Note: the PDK is modified. The flow below ran on ASAP7 with modified .lib files, in which the cells' delays, pin capacitances and power were randomly rescaled. The results are therefore not those of the original ASAP7. The other PDK files (.lef, .gds, wire RC) are unchanged.

File: config.mk
export PLATFORM = asap7
export DESIGN_NAME = alu_seq
export DESIGN_NICKNAME = d
export VERILOG_FILES = /design/src/rtl/alu_seq.sv
export SDC_FILE = /design/constraint.sdc
export NUM_CORES = 1
export LEC_CHECK = 0
export BUFFER_PORTS_ARGS = -buffer_cell BUFx2_ASAP7_75t_R
export CAP_MARGIN = 10
export CORE_UTILIZATION = 45
export CORNER = WC
export DETAILED_ROUTE_END_ITERATION = 6
export GPL_ROUTABILITY_DRIVEN = 0
export PLACE_DENSITY = 0.62
export RECOVER_POWER = 50
export SLEW_MARGIN = 20
export SYNTH_ARGS = -nofsm -noshare
export SYNTH_HDL_FRONTEND = slang
export SYNTH_SLANG_ARGS = --single-unit
export WC_NLDM_LIB_FILES = /design/modified/asap7sc7p5t_AO_RVT_SS_nldm_211120.lib /design/modified/asap7sc7p5t_INVBUF_RVT_SS_nldm_220122.lib /design/modified/asap7sc7p5t_OA_RVT_SS_nldm_211120.lib /design/modified/asap7sc7p5t_SIMPLE_RVT_SS_nldm_211120.lib /design/modified/asap7sc7p5t_SEQ_RVT_SS_nldm_220123.lib
File: constraint.sdc
# times in ps, capacitances in fF
create_clock -name clk -period 1430 [get_ports clk]
set_input_delay 143 -clock clk [delete_from_list [all_inputs] [get_ports clk]]
set_output_delay 143 -clock clk [all_outputs]
set_load 2 [all_outputs]
File: src/rtl/alu_seq.sv
// alu_seq: registered integer ALU with valid/ready handshakes on both sides.
// Single-cycle ops produce a result one clock after acceptance; MUL and DIVU
// iterate one bit per clock and present their result ALU_WIDTH+1 clocks after
// acceptance. One request is in flight at a time.
module alu_seq #(
  parameter int ALU_WIDTH      = 32,
  parameter int ALU_FUNC_WIDTH = 5
) (
  input  logic                      clk,
  input  logic                      rst,
  input  logic                      in_valid,
  output logic                      in_ready,
  input  logic [ALU_WIDTH-1:0]      a,
  input  logic [ALU_WIDTH-1:0]      b,
  input  logic                      ci,
  input  logic [ALU_FUNC_WIDTH-1:0] f,
  output logic                      out_valid,
  input  logic                      out_ready,
  output logic [ALU_WIDTH-1:0]      s,
  output logic [ALU_WIDTH-1:0]      s_hi,
  output logic                      co,
  output logic                      err
);

  localparam int CNT_W = $clog2(ALU_WIDTH) + 1;

  localparam logic [ALU_FUNC_WIDTH-1:0] F_ADD  = ALU_FUNC_WIDTH'(0);
  localparam logic [ALU_FUNC_WIDTH-1:0] F_SUB  = ALU_FUNC_WIDTH'(1);
  localparam logic [ALU_FUNC_WIDTH-1:0] F_AND  = ALU_FUNC_WIDTH'(2);
  localparam logic [ALU_FUNC_WIDTH-1:0] F_OR   = ALU_FUNC_WIDTH'(3);
  localparam logic [ALU_FUNC_WIDTH-1:0] F_XOR  = ALU_FUNC_WIDTH'(4);
  localparam logic [ALU_FUNC_WIDTH-1:0] F_MAX  = ALU_FUNC_WIDTH'(5);
  localparam logic [ALU_FUNC_WIDTH-1:0] F_MIN  = ALU_FUNC_WIDTH'(6);
  localparam logic [ALU_FUNC_WIDTH-1:0] F_ONE  = ALU_FUNC_WIDTH'(7);
  localparam logic [ALU_FUNC_WIDTH-1:0] F_MUL  = ALU_FUNC_WIDTH'(8);
  localparam logic [ALU_FUNC_WIDTH-1:0] F_DIVU = ALU_FUNC_WIDTH'(9);

  typedef enum logic [1:0] {
    IDLE,
    BUSY,
    DONE
  } state_t;

  state_t state, state_nxt;

  // Iteration datapath: acc_hi/acc_lo hold {partial product, multiplier}
  // for MUL and {remainder, quotient} for DIVU; op_b is the multiplicand or
  // divisor captured at acceptance.
  logic [ALU_WIDTH-1:0] op_b;
  logic [ALU_WIDTH-1:0] acc_hi;
  logic [ALU_WIDTH-1:0] acc_lo;
  logic                 op_mul;
  logic [CNT_W-1:0]     cnt;

  logic iter_req;
  logic last_step;

  // Single-cycle result computed straight from the request inputs.
  logic [ALU_WIDTH:0]   sum_add;
  logic [ALU_WIDTH:0]   sum_sub;
  logic [ALU_WIDTH-1:0] sc_s;
  logic [ALU_WIDTH-1:0] sc_hi;
  logic                 sc_co;
  logic                 sc_err;

  // One iteration step of each algorithm.
  logic [ALU_WIDTH:0]   mul_sum;
  logic [ALU_WIDTH:0]   div_sh;
  logic [ALU_WIDTH:0]   div_diff;
  logic [ALU_WIDTH-1:0] step_hi;
  logic [ALU_WIDTH-1:0] step_lo;

  assign in_ready  = (state == IDLE);
  assign out_valid = (state == DONE);

  // Divide by zero completes immediately as an error; MUL by zero iterates.
  assign iter_req  = (f == F_MUL) || ((f == F_DIVU) && (b != '0));
  assign last_step = (state == BUSY) && (cnt == CNT_W'(ALU_WIDTH - 1));

  assign sum_add = {1'b0, a} + {1'b0, b}  + {{ALU_WIDTH{1'b0}}, ci};
  assign sum_sub = {1'b0, a} + {1'b0, ~b} + {{ALU_WIDTH{1'b0}}, ci};

  // State register.
  always_ff @(posedge clk or posedge rst) begin
    // NOTE: sequential state uses non-blocking assignments so every register
    // samples pre-edge values regardless of statement order.
    if (rst) state <= IDLE;
    else     state <= state_nxt;
  end

  // Next-state logic.
  always_comb begin
    // NOTE: defaulting every always_comb output first guarantees no latch is
    // inferred on paths that do not assign it.
    state_nxt = state;
    unique case (state)
      IDLE:    if (in_valid)  state_nxt = iter_req ? BUSY : DONE;
      BUSY:    if (last_step) state_nxt = DONE;
      DONE:    if (out_ready) state_nxt = IDLE;
      default: state_nxt = IDLE;
    endcase
  end

  // Single-cycle function decode; also covers DIVU by zero and illegal codes.
  always_comb begin
    sc_s   = '0;
    sc_hi  = '0;
    sc_co  = 1'b0;
    sc_err = 1'b0;
    case (f)
      F_ADD:  {sc_co, sc_s} = sum_add;
      F_SUB:  {sc_co, sc_s} = sum_sub;
      F_AND:  sc_s = a & b;
      F_OR:   sc_s = a | b;
      F_XOR:  sc_s = a ^ b;
      F_MAX:  sc_s = (a >= b) ? a : b;
      F_MIN:  sc_s = (a <= b) ? a : b;
      F_ONE:  sc_s = ALU_WIDTH'(1);
      F_MUL:  sc_s = '0;
      F_DIVU: begin
        // Only reached with b == 0; b != 0 goes through the iterative path.
        sc_s   = '1;
        sc_hi  = a;
        sc_err = 1'b1;
      end
      default: sc_err = 1'b1;
    endcase
  end

  // Shift-add multiply step and restoring divide step.
  always_comb begin
    mul_sum  = {1'b0, acc_hi} + (acc_lo[0] ? {1'b0, op_b} : {(ALU_WIDTH + 1){1'b0}});
    div_sh   = {acc_hi, acc_lo[ALU_WIDTH-1]};
    div_diff = div_sh - {1'b0, op_b};
    if (op_mul) begin
      step_hi = mul_sum[ALU_WIDTH:1];
      step_lo = {mul_sum[0], acc_lo[ALU_WIDTH-1:1]};
    end else if (div_sh >= {1'b0, op_b}) begin
      step_hi = div_diff[ALU_WIDTH-1:0];
      step_lo = {acc_lo[ALU_WIDTH-2:0], 1'b1};
    end else begin
      step_hi = div_sh[ALU_WIDTH-1:0];
      step_lo = {acc_lo[ALU_WIDTH-2:0], 1'b0};
    end
  end

  // Operand capture, iteration and result registers; outputs only load on
  // the transition into DONE and otherwise hold.
  always_ff @(posedge clk or posedge rst) begin
    if (rst) begin
      op_b   <= '0;
      acc_hi <= '0;
      acc_lo <= '0;
      op_mul <= 1'b0;
      cnt    <= '0;
      s      <= '0;
      s_hi   <= '0;
      co     <= 1'b0;
      err    <= 1'b0;
    end else begin
      unique case (state)
        IDLE: begin
          if (in_valid) begin
            if (iter_req) begin
              op_b   <= b;
              acc_hi <= '0;
              acc_lo <= a;
              op_mul <= (f == F_MUL);
              cnt    <= '0;
            end else begin
              s    <= sc_s;
              s_hi <= sc_hi;
              co   <= sc_co;
              err  <= sc_err;
            end
          end
        end
        BUSY: begin
          acc_hi <= step_hi;
          acc_lo <= step_lo;
          cnt    <= cnt + CNT_W'(1);
          if (last_step) begin
            s    <= step_lo;
            s_hi <= step_hi;
            co   <= 1'b0;
            err  <= 1'b0;
          end
        end
        default: ;
      endcase
    end
  end

endmodule

File: asap7_excerpts/config.mk
# From asap7/config.mk (excerpt)
# A value set with ?= is a default, which the design's own settings replace.
export DONT_USE_CELLS          = *x1p*_ASAP7* *xp*_ASAP7*
export DONT_USE_CELLS          += SDF* ICG*
export MIN_ROUTING_LAYER       ?= M2
export MIN_CLK_ROUTING_LAYER   ?= M4
export MAX_ROUTING_LAYER       ?= M7
File: asap7_excerpts/tech.lef
# From asap7/lef/asap7_tech_1x_201209.lef (excerpt)
LAYER M1
  TYPE ROUTING ;
  DIRECTION VERTICAL ;
  PITCH 0.036 ;
  WIDTH 0.018 ;
END M1
LAYER M2
  TYPE ROUTING ;
  DIRECTION HORIZONTAL ;
  WIDTH 0.018 ;
  PITCH 0.045 0.036 ;
END M2
LAYER M3
  TYPE ROUTING ;
  DIRECTION VERTICAL ;
  PITCH 0.036 ;
  WIDTH 0.018 ;
END M3
LAYER M4
  TYPE ROUTING ;
  DIRECTION HORIZONTAL ;
  PITCH 0.048 ;
  WIDTH 0.024 ;
END M4
LAYER M5
  TYPE ROUTING ;
  DIRECTION VERTICAL ;
  PITCH 0.048 ;
  WIDTH 0.024 ;
END M5
LAYER M6
  TYPE ROUTING ;
  DIRECTION HORIZONTAL ;
  PITCH 0.064 ;
  WIDTH 0.032 ;
END M6
LAYER M7
  TYPE ROUTING ;
  DIRECTION VERTICAL ;
  PITCH 0.064 ;
  WIDTH 0.032 ;
  TYPE ROUTING ;
  DIRECTION VERTICAL ;
END M7
# From asap7/lef/asap7sc7p5t_28_R_1x_220121a.lef (excerpt)
SITE asap7sc7p5t
  CLASS CORE ;
  SIZE 0.054 BY 0.270 ;
END asap7sc7p5t
File: asap7_excerpts/setRC.tcl
# From asap7/setRC.tcl (excerpt)
# Resistance in kohm and capacitance in fF, per um of wire. Final timing uses extracted values instead.
set_layer_rc -layer M2 -resistance 4.62311E-02 -capacitance 1.84542E-01
set_layer_rc -layer M3 -resistance 3.63251E-02 -capacitance 1.53955E-01
set_layer_rc -layer M4 -resistance 2.03083E-02 -capacitance 1.89434E-01
set_layer_rc -layer M5 -resistance 1.93005E-02 -capacitance 1.71593E-01
set_layer_rc -layer M6 -resistance 1.18619E-02 -capacitance 1.76146E-01
set_layer_rc -layer M7 -resistance 1.25311E-02 -capacitance 1.47030E-01
set_wire_rc -signal -resistance 3.23151E-02 -capacitance 1.73323E-01
set_wire_rc -clock -resistance 5.13971E-02 -capacitance 1.44549E-01
File: asap7_excerpts/modified/cells.lib
/* modified .lib (not the original values) */
/* Excerpt of the modified library that the flow read. It holds, for a selection of cell families,
   the type with the most instances after synthesis of run 1. It also covers part of the worst setup
   path after synthesis of run 1. Some of that path's arcs have their delay table, with only the
   index points near the path's slews and loads. Where several tables fit an arc's edges, the
   slowest sets its delay; tables that set no delay on this path are left out. The other tables are
   samples, cut to their first index points. All files have the units and conditions of the first.
   Everything else is left out. */
/* /design/modified/asap7sc7p5t_AO_RVT_SS_nldm_211120.lib (modified) */
library (asap7sc7p5t_AO_RVT_SS_nldm_211120) {
  delay_model : table_lookup;
  capacitive_load_unit (1,ff);
  leakage_power_unit : "1pW";
  time_unit : "1ps";
  voltage_unit : "1V";
  nom_voltage : 0.63;
  lu_table_template (delay_template_7x7_x1) {
    variable_1 : input_net_transition;
    variable_2 : total_output_net_capacitance;
  }
  power_lut_template (power_template_7x7_x1) {
    variable_1 : input_transition_time;
    variable_2 : total_output_net_capacitance;
  }
  cell (AO21x1_ASAP7_75t_R) {
    area : 0.08748;
    leakage_power () {
      value : 1898.73;
    }
    pin (Y) {
      direction : output;
      function : "(A1 * A2) + (B)";
      max_capacitance : 46.08;
      timing () {
        related_pin : "A1";
        timing_sense : positive_unate;
        timing_type : combinational;
        cell_fall (delay_template_7x7_x1) {
          index_1 ("10, 20, 40");
          index_2 ("1.44, 2.88, 5.76");
          values ( \
            "36.4332, 44.502, 59.3351", \
            "39.3373, 47.4367, 62.2243", \
            "45.4744, 53.5824, 68.4193" \
          );
        }
      }
      internal_power () {
        related_pin : "B";
        when : "(!A1 * !A2)";
        rise_power (power_template_7x7_x1) {
          index_1 ("5, 10, 20");
          index_2 ("0.72, 1.44");
          values ( \
            "0.0462377, 0.0477546", \
            "0.0448984, 0.0464739", \
            "0.0424358, 0.0438299" \
          );
        }
      }
    }
    pin (A1) {
      direction : input;
      capacitance : 0.627697;
    }
    pin (A2) {
      direction : input;
      capacitance : 0.644467;
    }
    pin (B) {
      direction : input;
      capacitance : 0.645552;
    }
  }
}
/* /design/modified/asap7sc7p5t_INVBUF_RVT_SS_nldm_220122.lib (modified) */
library (asap7sc7p5t_INVBUF_RVT_SS_nldm_211120) {
  lu_table_template (delay_template_7x7_x1) {
    variable_1 : input_net_transition;
    variable_2 : total_output_net_capacitance;
  }
  cell (BUFx2_ASAP7_75t_R) {
    area : 0.0729;
    leakage_power () {
      value : 2244.22;
    }
    pin (Y) {
      direction : output;
      function : "A";
      max_capacitance : 92.16;
    }
    pin (A) {
      direction : input;
      capacitance : 0.460915;
    }
  }
  cell (BUFx6f_ASAP7_75t_R) {
    area : 0.1458;
    pin (Y) {
      direction : output;
      function : "A";
      max_capacitance : 184.32;
      timing () {
        related_pin : "A";
        timing_sense : positive_unate;
        timing_type : combinational;
        cell_fall (delay_template_7x7_x1) {
          index_1 ("20, 40");
          index_2 ("5.76, 11.52, 23.04");
          values ( \
            "53.4396, 62.8112, 79.4033", \
            "64.8997, 74.2223, 90.755" \
          );
        }
      }
    }
    pin (A) {
      direction : input;
      capacitance : 1.01851;
    }
  }
  cell (INVx1_ASAP7_75t_R) {
    area : 0.04374;
    leakage_power () {
      value : 714.23;
    }
    pin (Y) {
      direction : output;
      function : "!A";
      max_capacitance : 46.08;
      timing () {
        related_pin : "A";
        timing_sense : negative_unate;
        timing_type : combinational;
        cell_rise (delay_template_7x7_x1) {
          index_1 ("5, 10");
          index_2 ("0.72, 1.44, 2.88");
          values ( \
            "13.1156, 19.3028, 31.5199", \
            "15.4513, 21.6811, 33.9123" \
          );
        }
      }
    }
    pin (A) {
      direction : input;
      capacitance : 0.515102;
    }
  }
}
/* /design/modified/asap7sc7p5t_OA_RVT_SS_nldm_211120.lib (modified) */
library (asap7sc7p5t_OA_RVT_SS_nldm_211120) {
  lu_table_template (delay_template_7x7_x1) {
    variable_1 : input_net_transition;
    variable_2 : total_output_net_capacitance;
  }
  cell (OA21x2_ASAP7_75t_R) {
    area : 0.10206;
    leakage_power () {
      value : 2121.33;
    }
    pin (Y) {
      direction : output;
      function : "(A1 * B) + (A2 * B)";
      max_capacitance : 92.16;
    }
    pin (A1) {
      direction : input;
      capacitance : 0.513005;
    }
    pin (A2) {
      direction : input;
      capacitance : 0.542924;
    }
    pin (B) {
      direction : input;
      capacitance : 0.531608;
    }
  }
  cell (OA22x2_ASAP7_75t_R) {
    area : 0.1458;
    pin (Y) {
      direction : output;
      function : "(A1 * B1) + (A1 * B2) + (A2 * B1) + (A2 * B2)";
      max_capacitance : 92.16;
      timing () {
        related_pin : "B1";
        timing_sense : positive_unate;
        timing_type : combinational;
        when : "(A1 * !A2 * !B2)";
        cell_rise (delay_template_7x7_x1) {
          index_1 ("10, 20, 40");
          index_2 ("1.44, 2.88");
          values ( \
            "34.4476, 40.4664", \
            "37.2278, 43.2363", \
            "42.6001, 48.6066" \
          );
        }
      }
    }
    pin (A1) {
      direction : input;
      capacitance : 0.505509;
    }
    pin (A2) {
      direction : input;
      capacitance : 0.543659;
    }
    pin (B1) {
      direction : input;
      capacitance : 0.46075;
    }
    pin (B2) {
      direction : input;
      capacitance : 0.51334;
    }
  }
}
/* /design/modified/asap7sc7p5t_SIMPLE_RVT_SS_nldm_211120.lib (modified) */
library (asap7sc7p5t_SIMPLE_RVT_SS_nldm_211120) {
  lu_table_template (delay_template_7x7_x1) {
    variable_1 : input_net_transition;
    variable_2 : total_output_net_capacitance;
  }
  power_lut_template (power_template_7x7_x1) {
    variable_1 : input_transition_time;
    variable_2 : total_output_net_capacitance;
  }
  cell (AND2x2_ASAP7_75t_R) {
    area : 0.08748;
    leakage_power () {
      value : 3003.75;
    }
    pin (Y) {
      direction : output;
      function : "(A * B)";
      max_capacitance : 92.16;
    }
    pin (A) {
      direction : input;
      capacitance : 0.55042;
    }
    pin (B) {
      direction : input;
      capacitance : 0.603177;
    }
  }
  cell (AND3x1_ASAP7_75t_R) {
    area : 0.08748;
    pin (Y) {
      direction : output;
      function : "(A * B * C)";
      max_capacitance : 46.08;
      timing () {
        related_pin : "C";
        timing_sense : positive_unate;
        timing_type : combinational;
        cell_rise (delay_template_7x7_x1) {
          index_1 ("80, 160");
          index_2 ("0.72, 1.44");
          values ( \
            "52.5487, 59.2731", \
            "62.9027, 69.9418" \
          );
        }
      }
    }
    pin (A) {
      direction : input;
      capacitance : 0.674862;
    }
    pin (B) {
      direction : input;
      capacitance : 0.628694;
    }
    pin (C) {
      direction : input;
      capacitance : 0.627722;
    }
  }
  cell (FAx1_ASAP7_75t_R) {
    area : 0.20412;
    pin (CON) {
      direction : output;
      function : "(!A * !B) + (!A * !CI) + (!B * !CI)";
      max_capacitance : 46.08;
      timing () {
        related_pin : "B";
        timing_sense : negative_unate;
        timing_type : combinational;
        when : "(!A * CI)";
        cell_rise (delay_template_7x7_x1) {
          index_1 ("10, 20, 40, 80");
          index_2 ("1.44, 2.88, 5.76, 11.52");
          values ( \
            "46.7407, 67.3676, 108.103, 189.165", \
            "49.7752, 70.7986, 111.448, 192.65", \
            "56.4264, 77.1558, 118.046, 199.32", \
            "70.4037, 91.0868, 131.767, 213.083" \
          );
        }
      }
    }
    pin (SN) {
      direction : output;
      function : "(A * B * !CI) + (A * !B * CI) + (!A * B * CI) + (!A * !B * !CI)";
      max_capacitance : 46.08;
    }
    pin (A) {
      direction : input;
      capacitance : 2.15222;
    }
    pin (B) {
      direction : input;
      capacitance : 2.35491;
    }
    pin (CI) {
      direction : input;
      capacitance : 1.78701;
    }
  }
  cell (MAJx2_ASAP7_75t_R) {
    area : 0.13122;
    leakage_power () {
      value : 4439.57;
    }
    pin (Y) {
      direction : output;
      function : "(A * B) + (A * C) + (B * C)";
      max_capacitance : 92.16;
    }
    pin (A) {
      direction : input;
      capacitance : 0.711526;
    }
    pin (B) {
      direction : input;
      capacitance : 1.33917;
    }
    pin (C) {
      direction : input;
      capacitance : 1.12975;
    }
  }
  cell (NAND2x1_ASAP7_75t_R) {
    area : 0.08748;
    leakage_power () {
      value : 1509.45;
    }
    pin (Y) {
      direction : output;
      function : "(!A) + (!B)";
      max_capacitance : 46.08;
      timing () {
        related_pin : "A";
        timing_sense : negative_unate;
        timing_type : combinational;
        cell_rise (delay_template_7x7_x1) {
          index_1 ("5, 10");
          index_2 ("0.72, 1.44, 2.88");
          values ( \
            "19.776, 26.0467, 38.3239", \
            "21.9483, 28.2728, 40.601" \
          );
        }
      }
    }
    pin (A) {
      direction : input;
      capacitance : 0.878654;
    }
    pin (B) {
      direction : input;
      capacitance : 0.878222;
    }
  }
  cell (NOR2x1_ASAP7_75t_R) {
    area : 0.08748;
    leakage_power () {
      value : 1230.8;
    }
    pin (Y) {
      direction : output;
      function : "(!A * !B)";
      max_capacitance : 46.08;
    }
    pin (A) {
      direction : input;
      capacitance : 1.10004;
    }
    pin (B) {
      direction : input;
      capacitance : 1.11812;
    }
  }
  cell (NOR3x1_ASAP7_75t_R) {
    area : 0.16038;
    pin (Y) {
      direction : output;
      function : "(!A * !B * !C)";
      max_capacitance : 46.08;
      timing () {
        related_pin : "A";
        timing_sense : negative_unate;
        timing_type : combinational;
        cell_rise (delay_template_7x7_x1) {
          index_1 ("20, 40");
          index_2 ("0.72, 1.44, 2.88");
          values ( \
            "20.5482, 26.0853, 37.2219", \
            "24.8756, 32.067, 43.8679" \
          );
        }
      }
    }
    pin (A) {
      direction : input;
      capacitance : 1.44688;
    }
    pin (B) {
      direction : input;
      capacitance : 1.40254;
    }
    pin (C) {
      direction : input;
      capacitance : 1.34975;
    }
  }
  cell (OR2x2_ASAP7_75t_R) {
    area : 0.08748;
    leakage_power () {
      value : 1837.36;
    }
    pin (Y) {
      direction : output;
      function : "(A) + (B)";
      max_capacitance : 92.16;
    }
    pin (A) {
      direction : input;
      capacitance : 0.406809;
    }
    pin (B) {
      direction : input;
      capacitance : 0.418666;
    }
  }
  cell (OR3x1_ASAP7_75t_R) {
    area : 0.08748;
    pin (Y) {
      direction : output;
      function : "(A) + (B) + (C)";
      max_capacitance : 46.08;
      timing () {
        related_pin : "A";
        timing_sense : positive_unate;
        timing_type : combinational;
        cell_fall (delay_template_7x7_x1) {
          index_1 ("40, 80, 160");
          index_2 ("0.72, 1.44, 2.88");
          values ( \
            "52.672, 58.602, 68.3496", \
            "62.8423, 69.2722, 79.2405", \
            "76.9801, 83.3795, 93.6292" \
          );
        }
      }
    }
    pin (A) {
      direction : input;
      capacitance : 0.472294;
    }
    pin (B) {
      direction : input;
      capacitance : 0.439377;
    }
    pin (C) {
      direction : input;
      capacitance : 0.439825;
    }
  }
  cell (TIEHIx1_ASAP7_75t_R) {
    area : 0.04374;
    leakage_power () {
      value : 0.970527;
    }
    pin (H) {
      direction : output;
      function : "1";
    }
  }
  cell (XNOR2x2_ASAP7_75t_R) {
    area : 0.16038;
    leakage_power () {
      value : 3115.96;
    }
    pin (Y) {
      direction : output;
      function : "(A * B) + (!A * !B)";
      max_capacitance : 92.16;
      timing () {
        related_pin : "A";
        timing_sense : positive_unate;
        timing_type : combinational;
        when : "B";
        cell_rise (delay_template_7x7_x1) {
          index_1 ("5, 10");
          index_2 ("1.44, 2.88, 5.76");
          values ( \
            "32.8704, 38.9367, 49.4181", \
            "34.2346, 40.303, 50.7854" \
          );
        }
      }
      internal_power () {
        related_pin : "B";
        when : "!A";
        rise_power (power_template_7x7_x1) {
          index_1 ("5, 10");
          index_2 ("1.44, 2.88");
          values ( \
            "0.254293, 0.257921", \
            "0.251966, 0.255518" \
          );
        }
      }
    }
    pin (A) {
      direction : input;
      capacitance : 1.10067;
    }
    pin (B) {
      direction : input;
      capacitance : 1.04773;
    }
  }
}
/* /design/modified/asap7sc7p5t_SEQ_RVT_SS_nldm_220123.lib (modified) */
library (asap7sc7p5t_SEQ_RVT_SS_nldm_220123) {
  lu_table_template (delay_template_7x7) {
    variable_1 : input_net_transition;
    variable_2 : total_output_net_capacitance;
  }
  power_lut_template (passive_power_template_7x1) {
    variable_1 : input_transition_time;
  }
  cell (DFFASRHQNx1_ASAP7_75t_R) {
    area : 0.37908;
    leakage_power () {
      value : 6086.67;
    }
    pin (QN) {
      direction : output;
      function : "IQN";
      max_capacitance : 46.08;
      timing () {
        related_pin : "CLK";
        timing_sense : non_unate;
        timing_type : rising_edge;
        cell_fall (delay_template_7x7) {
          index_1 ("5, 10");
          index_2 ("0.72, 1.44, 2.88");
          values ( \
            "110.073, 122.887, 142.335", \
            "112.583, 125.426, 144.877" \
          );
        }
      }
    }
    pin (CLK) {
      direction : input;
      capacitance : 0.390584;
      internal_power () {
        when : "(!D * !RESETN * !SETN * !QN)";
        rise_power (passive_power_template_7x1) {
          index_1 ("5, 10, 20");
          values ( \
            "0.218636, 0.217017, 0.214452" \
          );
        }
      }
    }
    pin (D) {
      direction : input;
      capacitance : 0.47503;
    }
    pin (RESETN) {
      direction : input;
      capacitance : 0.633622;
    }
    pin (SETN) {
      direction : input;
      capacitance : 0.923769;
    }
    ff (IQN,IQNN) {
      clear : "!SETN";
      clocked_on : "CLK";
      next_state : "!D";
      preset : "!RESETN";
    }
  }
}
The following results are with the modified .lib, not the original.
# Use of the excerpt's cells after synthesis of run 1
[synth_cells_by_type]
columns = ["cell_type", "count", "total_area_um2"]
rows = [
  ["AO21x1", 392, 34.292],
  ["AND2x2", 233, 20.383],
  ["INVx1", 219, 9.579],
  ["OA21x2", 179, 18.269],
  ["BUFx2", 179, 13.049],
  ["DFFASRHQNx1", 171, 64.823],
  ["XNOR2x2", 168, 26.944],
  ["NAND2x1", 141, 12.335],
  ["AND3x1", 115, 10.060],
  ["NOR2x1", 115, 10.060],
  ["OR2x2", 100, 8.748],
  ["OR3x1", 94, 8.223],
  ["MAJx2", 55, 7.217],
  ["OA22x2", 42, 6.124],
  ["BUFx6f", 17, 2.479],
  ["NOR3x1", 12, 1.925],
  ["FAx1", 6, 1.225],
  ["TIEHIx1", 1, 0.044],
  ["types not in the excerpt (34)", 668, 87.218],
  ["all cells", 2907, 342.994],
]

# Worst setup path after synthesis of run 1, arc by arc
# OpenSTA, ideal clock, no wires.
[synth_launch]
path_kind = "reg-to-reg"
launch_clk_at_ps = 0.0
[synth_path_arcs]
columns = ["cell_type", "pins", "edge_in_out", "input_slew_ps", "load_fF", "arc_delay_ps", "out_arrival_ps"]
rows = [
  ["DFFASRHQNx1", "CLK to QN", "rise to fall", 0.0, 0.53, 104.3, 104.3],
  ["BUFx3", "A to Y", "fall to fall", 44.6, 4.12, 73.2, 177.5],
  ["BUFx6f", "A to Y", "fall to fall", 36.4, 7.73, 66.0, 243.5],
  ["BUFx4f", "A to Y", "fall to fall", 34.3, 6.56, 69.9, 313.4],
  ["BUFx4f", "A to Y", "fall to fall", 39.6, 7.72, 75.5, 388.9],
  ["BUFx4f", "A to Y", "fall to fall", 44.3, 9.09, 80.8, 469.8],
  ["OR3x1", "A to Y", "fall to fall", 50.1, 0.46, 53.1, 522.8],
  ["BUFx2", "A to Y", "fall to fall", 20.4, 2.97, 63.1, 585.9],
  ["FAx1", "B to CON", "fall to rise", 37.0, 3.37, 83.2, 669.1],
  ["AND3x1", "C to Y", "rise to rise", 144.9, 1.37, 67.2, 736.3],
  ["AOI22x1", "A2 to Y", "rise to fall", 35.1, 1.25, 23.5, 759.8],
  ["AO21x1", "A2 to Y", "fall to fall", 31.3, 2.09, 44.9, 804.7],
  ["AO21x1", "A1 to Y", "fall to fall", 28.9, 2.64, 48.8, 853.5],
  ["OA211x2", "A1 to Y", "fall to fall", 34.2, 0.53, 53.2, 906.8],
  ["BUFx3", "A to Y", "fall to fall", 20.5, 3.93, 59.3, 966.0],
  ["OA211x2", "A1 to Y", "fall to fall", 34.3, 0.44, 52.8, 1018.9],
  ["OR4x1", "B to Y", "fall to fall", 20.0, 1.44, 67.6, 1086.4],
  ["NOR3x1", "A to Y", "fall to rise", 33.1, 1.10, 26.9, 1113.3],
  ["OA22x2", "B1 to Y", "rise to rise", 37.8, 0.48, 38.0, 1151.3],
]
[synth_capture]
arrival_ps = 1151.3
required_ps = 1382.7
slack_ps = 231.3

The following results are with the modified .lib, not the original.
==> results of run 1 <==
stage by stage:
stage / instance area (sq um) / hold WS (ps)
final: 360.9 / 16.87
after global routing: 360.9 / 6.628
after CTS: 358.3 / 5.987
after detailed placement: 351.0 / 114.1
after global placement: 350.2 / 113.3
after floorplan: 350.4 / 105.0
worst register-to-register path, stage delays in order (launching register included):
cell	delay [ps]
DFFASRHQNx1	220
INVx1	124
NAND2x1	84
AO21x1	44
AO221x1	48
AO21x1	49
AOI221x1	108
NAND2x2	104
BUFx6f	94
AND5x1	78
AO221x1	43
OA22x2	39
sequential cells by signal, summed over array words and instances, names as in the netlist:
signal,count
acc_hi,32
acc_lo,32
cnt,6
co,1
err,1
op_b,32
op_mul,1
s,32
s_hi,32
state,2
layout make-up:
cell class	instances	area share
Sequential cell	171	0.1796
Multi-Input combinational cell	2241	0.6813
Inverter	224	0.02752
Clock inverter	11	0.004040
Tap cell	253	0.02044
Tie cell	171	0.02073
Timing Repair Buffer	214	0.05042
Clock buffer	21	0.01588
worst paths after layout:
kind | slack (ps) | to | cells after the start
max | 355 | s_hi[4]$_DFFE_PP0P_ | 11
min | 17 | op_b[4]$_DFFE_PP0P_ | 2
max in group asynchronous | 503 | s_hi[16]$_DFFE_PP0P_ | 6
min reg2reg | 114 | cnt[5]$_DFFE_PP0P_ | 1
min in group asynchronous | 126 | s[5]$_DFFE_PP0P_ | 3
max reg2reg | 355 | s_hi[4]$_DFFE_PP0P_ | 11
placed cells by master (no fill, tap or decap), drive strengths merged, types with 46 or more instances in the layout:
cell,synthesis,final
AO21,392,392
AND2,236,236
BUF,270,235
INV,224,233
OA21,179,179
DFFASRHQN,171,171
TIEHI,1,171
XNOR2,169,169
NAND2,144,144
AND3,118,118
NOR2,115,115
OR2,100,100
OR3,94,94
OA211,90,90
AO221,77,77
AOI21,65,65
OAI21,63,63
MAJ,55,55
OR4,46,46
layer usage:
| metal | vias to the layer above | routed length (um) |
|---|---|---|
| M1 | 10370 | - |
| M2 | 16230 | 3600 |
| M3 | 2222 | 4941 |
| M4 | 193 | 1141 |
| M5 | 4 | 219 |
| M6 | 2 | 1 |
| M7 | - | 0 |
logic make-up (layout without fill, tap and decap cells):
kind of cell / Yosys count / after routing
buffers and inverters: 494 / 470
flip-flops: 171 / 171
XOR/XNOR: 194 / 194
AND/OR/NAND/NOR: 923 / 923
AO/OA/AOI/OAI: 1063 / 1063
other: 1 / 171
adder cells (fa/ha/maj): 61 / 61
power by group:
group	total, W	switching, W	internal, W
Combinational	0.000650	0.000384	0.000262
Sequential	0.000248	0.0000741	0.000174
Clock	0.0000945	0.0000472	0.0000471
timing repair:
item | in CTS | in global routing
hold buffers | 2 | 0
gates resized for setup | 0 | 0
hold endpoints to repair | 30 | 0
==> flow_summary.json, run 1 <==
{
  "finalCriticalPeriod_ps": 1075,
  "worstPathCellList": "INVx1 -> NAND2x1 -> AO21x1 -> AO221x1 -> AO21x1 -> AOI221x1 -> NAND2x2 -> BUFx6f -> AND5x1 -> AO221x1 -> OA22x2",
  "synth_xor_xnor_area_share": 0.09075,
  "worstHoldPathType": "in2reg",
  "total_neg_setup_slack_ps": 0,
  "powerDensity_nw_per_um2": 2752,
  "routed-via-count": 29030,
  "worst_path_max_delay_cell": "DFFASRHQNx1",
  "grt-busiest-layer": "M2",
  "synthesis.area_per_instance_sq_um": 0.1180,
  "first_global_vias": 25020,
  "antenna-diode-count": 0,
  "status": "finished, violations left",
  "cp.required_ps": 1590,
  "timing_max_transition_violations_final": 117,
  "drt_pre_antenna_iters": 6,
  "ys_top_cells_by_area": "DFFASRHQNx1, AO21x1, XNOR2x2",
  "share_of_post_route_cells_with_drive_strength_above_1": 0.3957,
  "async_reset_ff_frac": 1.000,
  "final_cells": 3306,
  "combinational_family_with_the_most_area_after_synthesis": "compound AO/OA/AOI/OAI gates",
  "placement.io_buffers": 141,
  "yosysUniqueCellTypes": 52,
  "num-nets-final": 3120,
  "timing.critical_path.from": "op_b[22]$_DFFE_PP0P_",
  "r2r-start": "op_b[22]$_DFFE_PP0P_",
  "cts_inserted_buffers": 17,
  "seq_area_sq_um": 64.82,
  "max_slew.worst_pin.slew_ps": 544.3,
  "crit_family": "compound AO/OA/AOI/OAI gates",
  "peakVddDrop_uv": 1042,
  "multi_input_logic_area_sq_um": 245.9,
  "setup_slack_ps": 355.2,
  "floorplan.initialDensity": 0.4567,
  "post_drt_via_cell_ratio": 8.779,
  "worst_setup_hold_path_clk_slew_ps": 37,
  "grt.m3_usage": 0.2745,
  "yosys_warnings": 1,
  "synth_seq_area_share": 0.1890,
  "yosys_most_used_dff": "DFFASRHQNx1",
  "largest_net_degree_at_the_start_of_global_routing": 61,
  "yosysMostFrequentCell": "AO21x1",
  "drtIter0Drc": 1005,
  "post_drt_wl_per_cell_um": 2.996,
  "grt_pass1_wl_mm": 14.57,
  "cellLeakagePower_nw": 4446,
  "fin_crit_sh": 0.7516,
  "global_route.usage.total": 0.1327,
  "floorplan.core_area_sq_um": 751.0,
  "critical_path.endpoint_type": "flip-flop",
  "violations": "slew limit",
  "max_slew_margin": -0.7010,
  "drt-total-wl_mm": 9.904,
  "total_congestion_overflow": 0,
  "placement_setup_slack_ps": 339.3,
  "cts-root-to-sink-buffers": 2,
  "floorplan.io_pins": 142,
  "cap_viol_max_count": 0,
  "drt_drc_violations_left": 0,
  "fp.dieH_um": 29.61,
  "critPathLaunchType": "flip-flop",
  "synth.cell_area_sq_um": 343.0,
  "chipWidth_um": 29.61,
  "final.setup_skew_ps": 15.55,
  "clockRootBuffer": "BUFx8",
  "maxClockFrequency_mhz": 930.4,
  "post_cts.repair.setup_buffers": 0,
  "complex_gate_fraction_of_the_synthesized_area": 0.3540,
  "post_synth_fa_ha_maj_area_fraction": 0.02461,
  "critical_path.max_stage_delay_ps": 220,
  "core.rowCount": 101,
  "dieArea_sq_um": 876.6,
  "timing.critical_path.buf_inv": 2,
  "min_from": "b[4]",
  "timing.final.setup_violations": 0,
  "critical_path_peak_fanout": 13,
  "fillerInstances": 3987,
  "clock_tree.htree_level_count": 4,
  "synth_top_cell_by_area": "DFFASRHQNx1",
  "cts_tree": "done",
  "synthSimpleGateAreaFrac": 0.2474,
  "totalPowerFinal_w": 0.0009930,
  "synth-seq-cells": 171,
  "area_growth_syn_to_layout_pct": 5.207,
  "grtUsagem4": 0.02640,
  "tritoncts_num_sinks": 171,
  "rsz0062_at_grt": "false",
  "cp_data_arrival_time_ps": 1235,
  "drt.antenna.violating_nets": 0,
  "grt.m2_usage": 0.3205,
  "synth_commonest_cells": "AO21x1, AND2x2, INVx1, BUFx2, OA21x2",
  "place.detailed.instances": 3250,
  "synth_largest_type_area_fraction": 0.1890,
  "netlist_instances": 2907,
  "final-hold-violation-count": 0,
  "detailedPlacementHpwl_mm": 7.623,
  "finalCoreUtilization": 0.4805,
  "clk_latency_ps": 204,
  "critPathKind": "reg2reg"
}
Power figures use the tool's default switching activity.
==> run 2: changes to the inputs <==
==> constraint.sdc (replaced) <==
# times in ps, capacitances in fF
create_clock -name clk -period 1090 [get_ports clk]
set_input_delay 109 -clock clk [delete_from_list [all_inputs] [get_ports clk]]
set_output_delay 109 -clock clk [all_outputs]
set_load 2 [all_outputs]
The following results are with the modified .lib, not the original.
==> run 2 against run 1 <==
Effect of this change: the run still ends with slew limit unresolved; global-route usage grew 0.17 points; clock power grew 38%; power is 33% higher; wire length increased by 1.4%; sequential share of layout area decreased by 0.27 points; setup slack got worse by 240 ps; design area increased by 1.5%; sequential power increased by 26%; sequential cell count unchanged; register-to-register slack got worse by 240 ps; first-iteration DRC count down 13%; largest cell class unchanged.
==> flow_summary.json, run 2 (synthesized netlist as in run 1, its figures left out) <==
{
  "rsz0062_at_grt": "false",
  "max_slew.worst_pin.slew_ps": 786.5,
  "holdBufCountCts": 35,
  "timing.final.setup_violations": 0,
  "drt.antenna.violating_nets": 0,
  "status": "finished, violations left",
  "cts_inserted_buffers": 17,
  "global_route.usage.total": 0.1344,
  "area_growth_syn_to_layout_pct": 6.805,
  "route.m4.wl_mm": 1.191,
  "final_cells": 3370,
  "cap_viol_max_count": 0,
  "post_drt_via_cell_ratio": 8.718,
  "drtIter0Drc": 870,
  "multi_input_logic_area_sq_um": 245.9,
  "fin_crit_sh": 0.8978,
  "clockRootBuffer": "BUFx8",
  "critPathKind": "reg2reg",
  "drt-total-wl_mm": 10.04,
  "routed-via-count": 29380,
  "tritoncts_num_sinks": 171,
  "num-nets-final": 3184,
  "peakVddDrop_uv": 1560,
  "cp_data_arrival_time_ps": 1128,
  "cp.required_ps": 1240,
  "first_global_vias": 25270,
  "fillerInstances": 4013,
  "drt_pre_antenna_iters": 4,
  "worstPathCellList": "BUFx6f -> BUFx6f -> BUFx3 -> AOI21x1 -> OR3x1 -> AND3x1 -> OR2x2 -> OA21x2 -> INVx1 -> OR5x1 -> OA211x2 -> AO31x2 -> AOI22x1",
  "cpMostUsedCell": "BUFx6f",
  "seq_area_sq_um": 64.82,
  "share_of_post_route_cells_with_drive_strength_above_1": 0.4081,
  "worst_setup_hold_path_clk_slew_ps": 38,
  "chipWidth_um": 29.61,
  "fp.dieH_um": 29.61,
  "critical_path_peak_fanout": 43,
  "post_cts.repair.setup_buffers": 0,
  "clk_latency_ps": 211,
  "placement_setup_slack_ps": 102.0,
  "timing.hold.ws_ps": 13.93,
  "max_slew_margin": -1.458,
  "total_congestion_overflow": 0,
  "floorplan.io_pins": 142,
  "finalCriticalPeriod_ps": 978.6,
  "m3RoutedLength_mm": 4.928,
  "floorplan.initialDensity": 0.4567,
  "worst_path_max_delay_cell": "DFFASRHQNx1",
  "cts-root-to-sink-buffers": 2,
  "cts_tree": "done",
  "clock_tree.htree_level_count": 4,
  "final-hold-violation-count": 0,
  "critPathLaunchType": "flip-flop",
  "cellLeakagePower_nw": 4548,
  "m2_wl_mm": 3.674,
  "detailedPlacementHpwl_mm": 7.772,
  "rrSetupSlack_ps": 111,
  "layout_commonest_cell": "AO21x1",
  "antenna-diode-count": 0,
  "layout.cells.most_common_list": "AO21x1, AND2x2, INVx1",
  "largest_net_degree_at_the_start_of_global_routing": 50,
  "core.rowCount": 101,
  "post_drt_wl_per_cell_um": 2.980,
  "critical_path.max_stage_delay_ps": 148,
  "critical_path.endpoint_type": "flip-flop",
  "worstHoldPathType": "in2reg",
  "powerDensity_nw_per_um2": 3593,
  "cts_repair_resize_count": 0,
  "setup_slack_ps": 111.4,
  "place.detailed.instances": 3299,
  "dieArea_sq_um": 876.6,
  "drt_drc_violations_left": 0,
  "maxClockFrequency_mhz": 1022,
  "floorplan.core_area_sq_um": 751.0,
  "placement.io_buffers": 141,
  "final.setup_skew_ps": 22.05,
  "grt_pass1_wl_mm": 14.74,
  "violations": "slew limit",
  "total_neg_setup_slack_ps": 0,
  "timing_max_transition_violations_final": 156
}
run 2: area by class of cell:
type	instances	area share
multi-input combinational	2241	0.6711
sequential	171	0.1769
timing repair buffer	278	0.06241
inverter	224	0.02710
tie	171	0.02042
tap	253	0.02014
clock buffer	20	0.01572
clock inverter	12	0.006129
run 2: layer usage:
metal  vias up  track usage  part of all wire
M1       10500            -                 -
M2       16430       0.3239              0.37
M3        2244       0.2744              0.49
M4         204      0.02981              0.12
M5           0      0.02569             0.025
M6           0            0                 0
M7           -            0                 0
run 2: power by group:
group / internal (W) / switching, W
registers: 0.000228 / 0.0000836
logic: 0.000349 / 0.000522
clock network: 0.0000634 / 0.0000660
run 2: final timing paths:
| path | from | endpoint | depth (start not counted) |
|---|---|---|---|
| min in group asynchronous | rst | s[3]$_DFFE_PP0P_ | 4 |
| setup reg to reg | acc_lo[0]$_DFFE_PP0P_ | s_hi[28]$_DFFE_PP0P_ | 13 |
| hold reg to reg | s_hi[16]$_DFFE_PP0P_ | s_hi[16]$_DFFE_PP0P_ | 1 |
| max in group asynchronous | rst | acc_hi[31]$_DFFE_PP0P_ | 5 |
| hold / removal | a[13] | s_hi[13]$_DFFE_PP0P_ | 3 |
| setup / recovery | acc_lo[0]$_DFFE_PP0P_ | s_hi[28]$_DFFE_PP0P_ | 13 |
run 2: per-stage QoR:
step	power (W)	cell area, sq um	util
finish	0.001316	366.3	0.4878
global placement	0.001164	355.4	0.4733
detailed placement	0.001171	355.4	0.4733
CTS	0.001302	366.0	0.4873
floorplan	0.001043	351.2	-
global route	0.001360	366.3	0.4878
run 2: worst max-delay path, delay by kind of cell (launching register included):
kind	cells	cell delay (ps)
buffers and inverters	4	339
AND/OR/NAND/NOR	4	209
AO/OA/AOI/OAI	5	189
flip-flops	1	148
==> run 3: changes to the inputs <==
==> constraint.sdc (replaced) <==
# times in ps, capacitances in fF
create_clock -name clk -period 1090 [get_ports clk]
set_input_delay 0 -clock clk [delete_from_list [all_inputs] [get_ports clk]]
set_output_delay 0 -clock clk [all_outputs]
set_load 2 [all_outputs]
The following results are with the modified .lib, not the original.
==> run 3 against run 2 <==
Effect of this change: the run still ends with slew limit unresolved; cell count rose by 4.4%; utilization rose by 1.5 points; setup slack got worse by 93 ps; wire length rose by 2.8%; sequential cell count did not move; via count rose by 2.5%; non-clock buffer count rose by 147; clock power rose by 3%; design area rose by 3.1%; critical path type unchanged; largest cell class unchanged; largest power group unchanged.
==> flow_summary.json, run 3 (synthesized netlist as in run 1, its figures left out) <==
{
  "grt.m3_usage": 0.2839,
  "power.internal_w": 0.0006494,
  "status": "finished, violations left",
  "critPathLaunchType": "flip-flop",
  "cp.required_ps": 1251,
  "final-hold-violation-count": 0,
  "worstHoldEndpoint": "op_mul$_DFFE_PP0P_",
  "violations": "slew limit",
  "finalCriticalPeriod_ps": 1071,
  "drt_pre_antenna_iters": 6,
  "worst_path_max_delay_cell": "DFFASRHQNx1",
  "post_dp_cell_area_sq_um": 354.9,
  "post_drt_wl_per_cell_um": 2.936,
  "timing.final.setup_violations": 0,
  "clk_latency_ps": 206,
  "worstPathCellList": "BUFx3 -> BUFx3 -> XNOR2x2 -> AND2x2 -> AND3x1 -> OA211x2 -> OAI21x1 -> NAND2x2 -> BUFx6f -> BUFx6f -> AND5x1 -> AO221x1 -> OA22x2",
  "timing.critical_path.buf_inv": 4,
  "routed-via-count": 30110,
  "finalCoreUtilization": 0.5029,
  "area_growth_syn_to_layout_pct": 10.12,
  "drt-total-wl_mm": 10.33,
  "comb_power_share": 0.666,
  "grtUsagem4": 0.03198,
  "clock_tree.htree_level_count": 4,
  "cellLeakagePower_nw": 4760,
  "worst_r2r_end": "s_hi[4]$_DFFE_PP0P_",
  "drtIter0Drc": 874,
  "totalPowerFinal_w": 0.001333,
  "fin_crit_sh": 0.9828,
  "pwr-share-clk": 0.100,
  "worstHoldPathCells": 5,
  "global_route.usage.total": 0.1388,
  "layout.cells.most_common_list": "AO21x1, BUFx2, AND2x2",
  "post-route-cell-area_sq_um": 377.7,
  "cts-root-to-sink-buffers": 2,
  "share_of_post_route_cells_with_drive_strength_above_1": 0.4347,
  "drt_drc_violations_left": 0,
  "total_congestion_overflow": 0,
  "critical_path.endpoint_type": "flip-flop",
  "maxClockFrequency_mhz": 933.5,
  "min_from": "f[2]",
  "timing_max_transition_violations_final": 90,
  "fp.dieH_um": 29.61,
  "grt.m2_usage": 0.3315,
  "clockRootBuffer": "BUFx8",
  "drt.antenna.violating_nets": 0,
  "length_in_cells_of_the_worst_reg_to_reg_path": 13,
  "tritoncts_num_sinks": 171,
  "total_switching_power_w": 0.0006787,
  "cts_tree": "done",
  "sequentialPowerShare": 0.234,
  "cap_viol_max_count": 0,
  "place.detailed.instances": 3293,
  "final.setup_skew_ps": 16.01,
  "fillerInstances": 3998,
  "post_cts.repair.setup_buffers": 0,
  "post_drt_via_cell_ratio": 8.560,
  "floorplan.io_pins": 142,
  "dieArea_sq_um": 876.6,
  "chipWidth_um": 29.61,
  "floorplan.core_area_sq_um": 751.0,
  "largest_net_degree_at_the_start_of_global_routing": 55,
  "placement.io_buffers": 141,
  "placement_setup_slack_ps": 74.61,
  "powerDensity_nw_per_um2": 3529,
  "worst_setup_hold_path_clk_slew_ps": 37,
  "grt-busiest-layer": "M2",
  "antenna-diode-count": 0,
  "first_global_vias": 26180,
  "num-nets-final": 3331,
  "critical_path_peak_fanout": 10,
  "crit_family": "buffers and inverters",
  "proportion_of_total_power_due_to_net_switching": 0.5092,
  "grt_pass1_wl_mm": 15.19,
  "cts_inserted_buffers": 17,
  "rsz0062_at_grt": "false",
  "floorplan.initialDensity": 0.4567,
  "critical_path.max_stage_delay_ps": 166,
  "rrSetupSlack_ps": 19,
  "layout_commonest_cell": "AO21x1",
  "final_cells": 3517,
  "r2r-start": "op_b[12]$_DFFE_PP0P_",
  "critPathKind": "reg2reg",
  "max_slew_margin": -0.8880,
  "detailedPlacementHpwl_mm": 7.907,
  "cp_data_arrival_time_ps": 1232,
  "max_slew.worst_pin.slew_ps": 604.1,
  "setup_slack_ps": 18.75,
  "worstHoldPathType": "in2reg",
  "core.rowCount": 101,
  "peakVddDrop_uv": 2055,
  "holdBufCountCts": 181
}
## run 3: cell count changes in the layout (fill, tap and decap cells not counted), sizes merged
cell     before  now
CKINVDC       5    4
INV         231  230
BUF         298  447
## run 3: worst max-delay path by stage
stage / start / to / depth (start not counted)
3_3_place_gp: acc_lo[0]$_DFFE_PP0P_ / s_hi[25]$_DFFE_PP0P_ / 11
6_report: op_b[12]$_DFFE_PP0P_ / s_hi[4]$_DFFE_PP0P_ / 13
2_1_floorplan: acc_lo[0]$_DFFE_PP0P_ / s_hi[25]$_DFFE_PP0P_ / 18
5_1_grt: op_b[12]$_DFFE_PP0P_ / s_hi[4]$_DFFE_PP0P_ / 13
4_1_cts: acc_hi[6]$_DFFE_PP0P_ / s_hi[1]$_DFFE_PP0P_ / 11
3_5_place_dp: acc_hi[6]$_DFFE_PP0P_ / s_hi[1]$_DFFE_PP0P_ / 11
## run 3: cell type report
| class | count | area [sq um] | share of cell area |
|---|---|---|---|
| Multi-Input combinational cell | 2241 | 245.9 | 0.6510 |
| Sequential cell | 171 | 64.82 | 0.1716 |
| Timing Repair Buffer | 425 | 33.99 | 0.08998 |
| Inverter | 224 | 9.929 | 0.02629 |
| Tie cell | 171 | 7.480 | 0.01980 |
| Tap cell | 253 | 7.377 | 0.01953 |
| Clock buffer | 22 | 6.299 | 0.01668 |
| Clock inverter | 10 | 1.939 | 0.005134 |
## run 3: metrics by stage
stage / TNS (ps) / hold WS, ps
final: 0 / 1.839
after global routing: 0 / 0.9009
after CTS: 0 / 0.08338
after detailed placement: 0 / 63.99
after global placement: 0 / 61.44
after floorplan: -76.50 / 9.504
## run 3: worst min-delay path, delay by kind of cell
family / cells / cell delay, ps
simple gates: 1 / 52
compound gates: 1 / 42
buf+inv: 3 / 146
## run 3: power by group through the flow
| stage | registers (W) | clock network, W | logic (W) |
|---|---|---|---|
| after CTS | 0.000310 | 0.000135 | 0.000872 |
| after global placement | 0.000313 | 0 | 0.000850 |
| final | 0.000311 | 0.000134 | 0.000888 |
| after global routing | 0.000316 | 0.000140 | 0.000921 |
| after detailed placement | 0.000315 | 0 | 0.000857 |
| after floorplan | 0.000268 | 0 | 0.000776 |
## run 3: per-layer routing
layer | routed length (um) | vias to the layer above
M6 | 3 | 2
M7 | 6 | -
M5 | 273 | 7
M4 | 1327 | 262
M3 | 5073 | 2391
M1 | - | 10800
M2 | 3639 | 16650
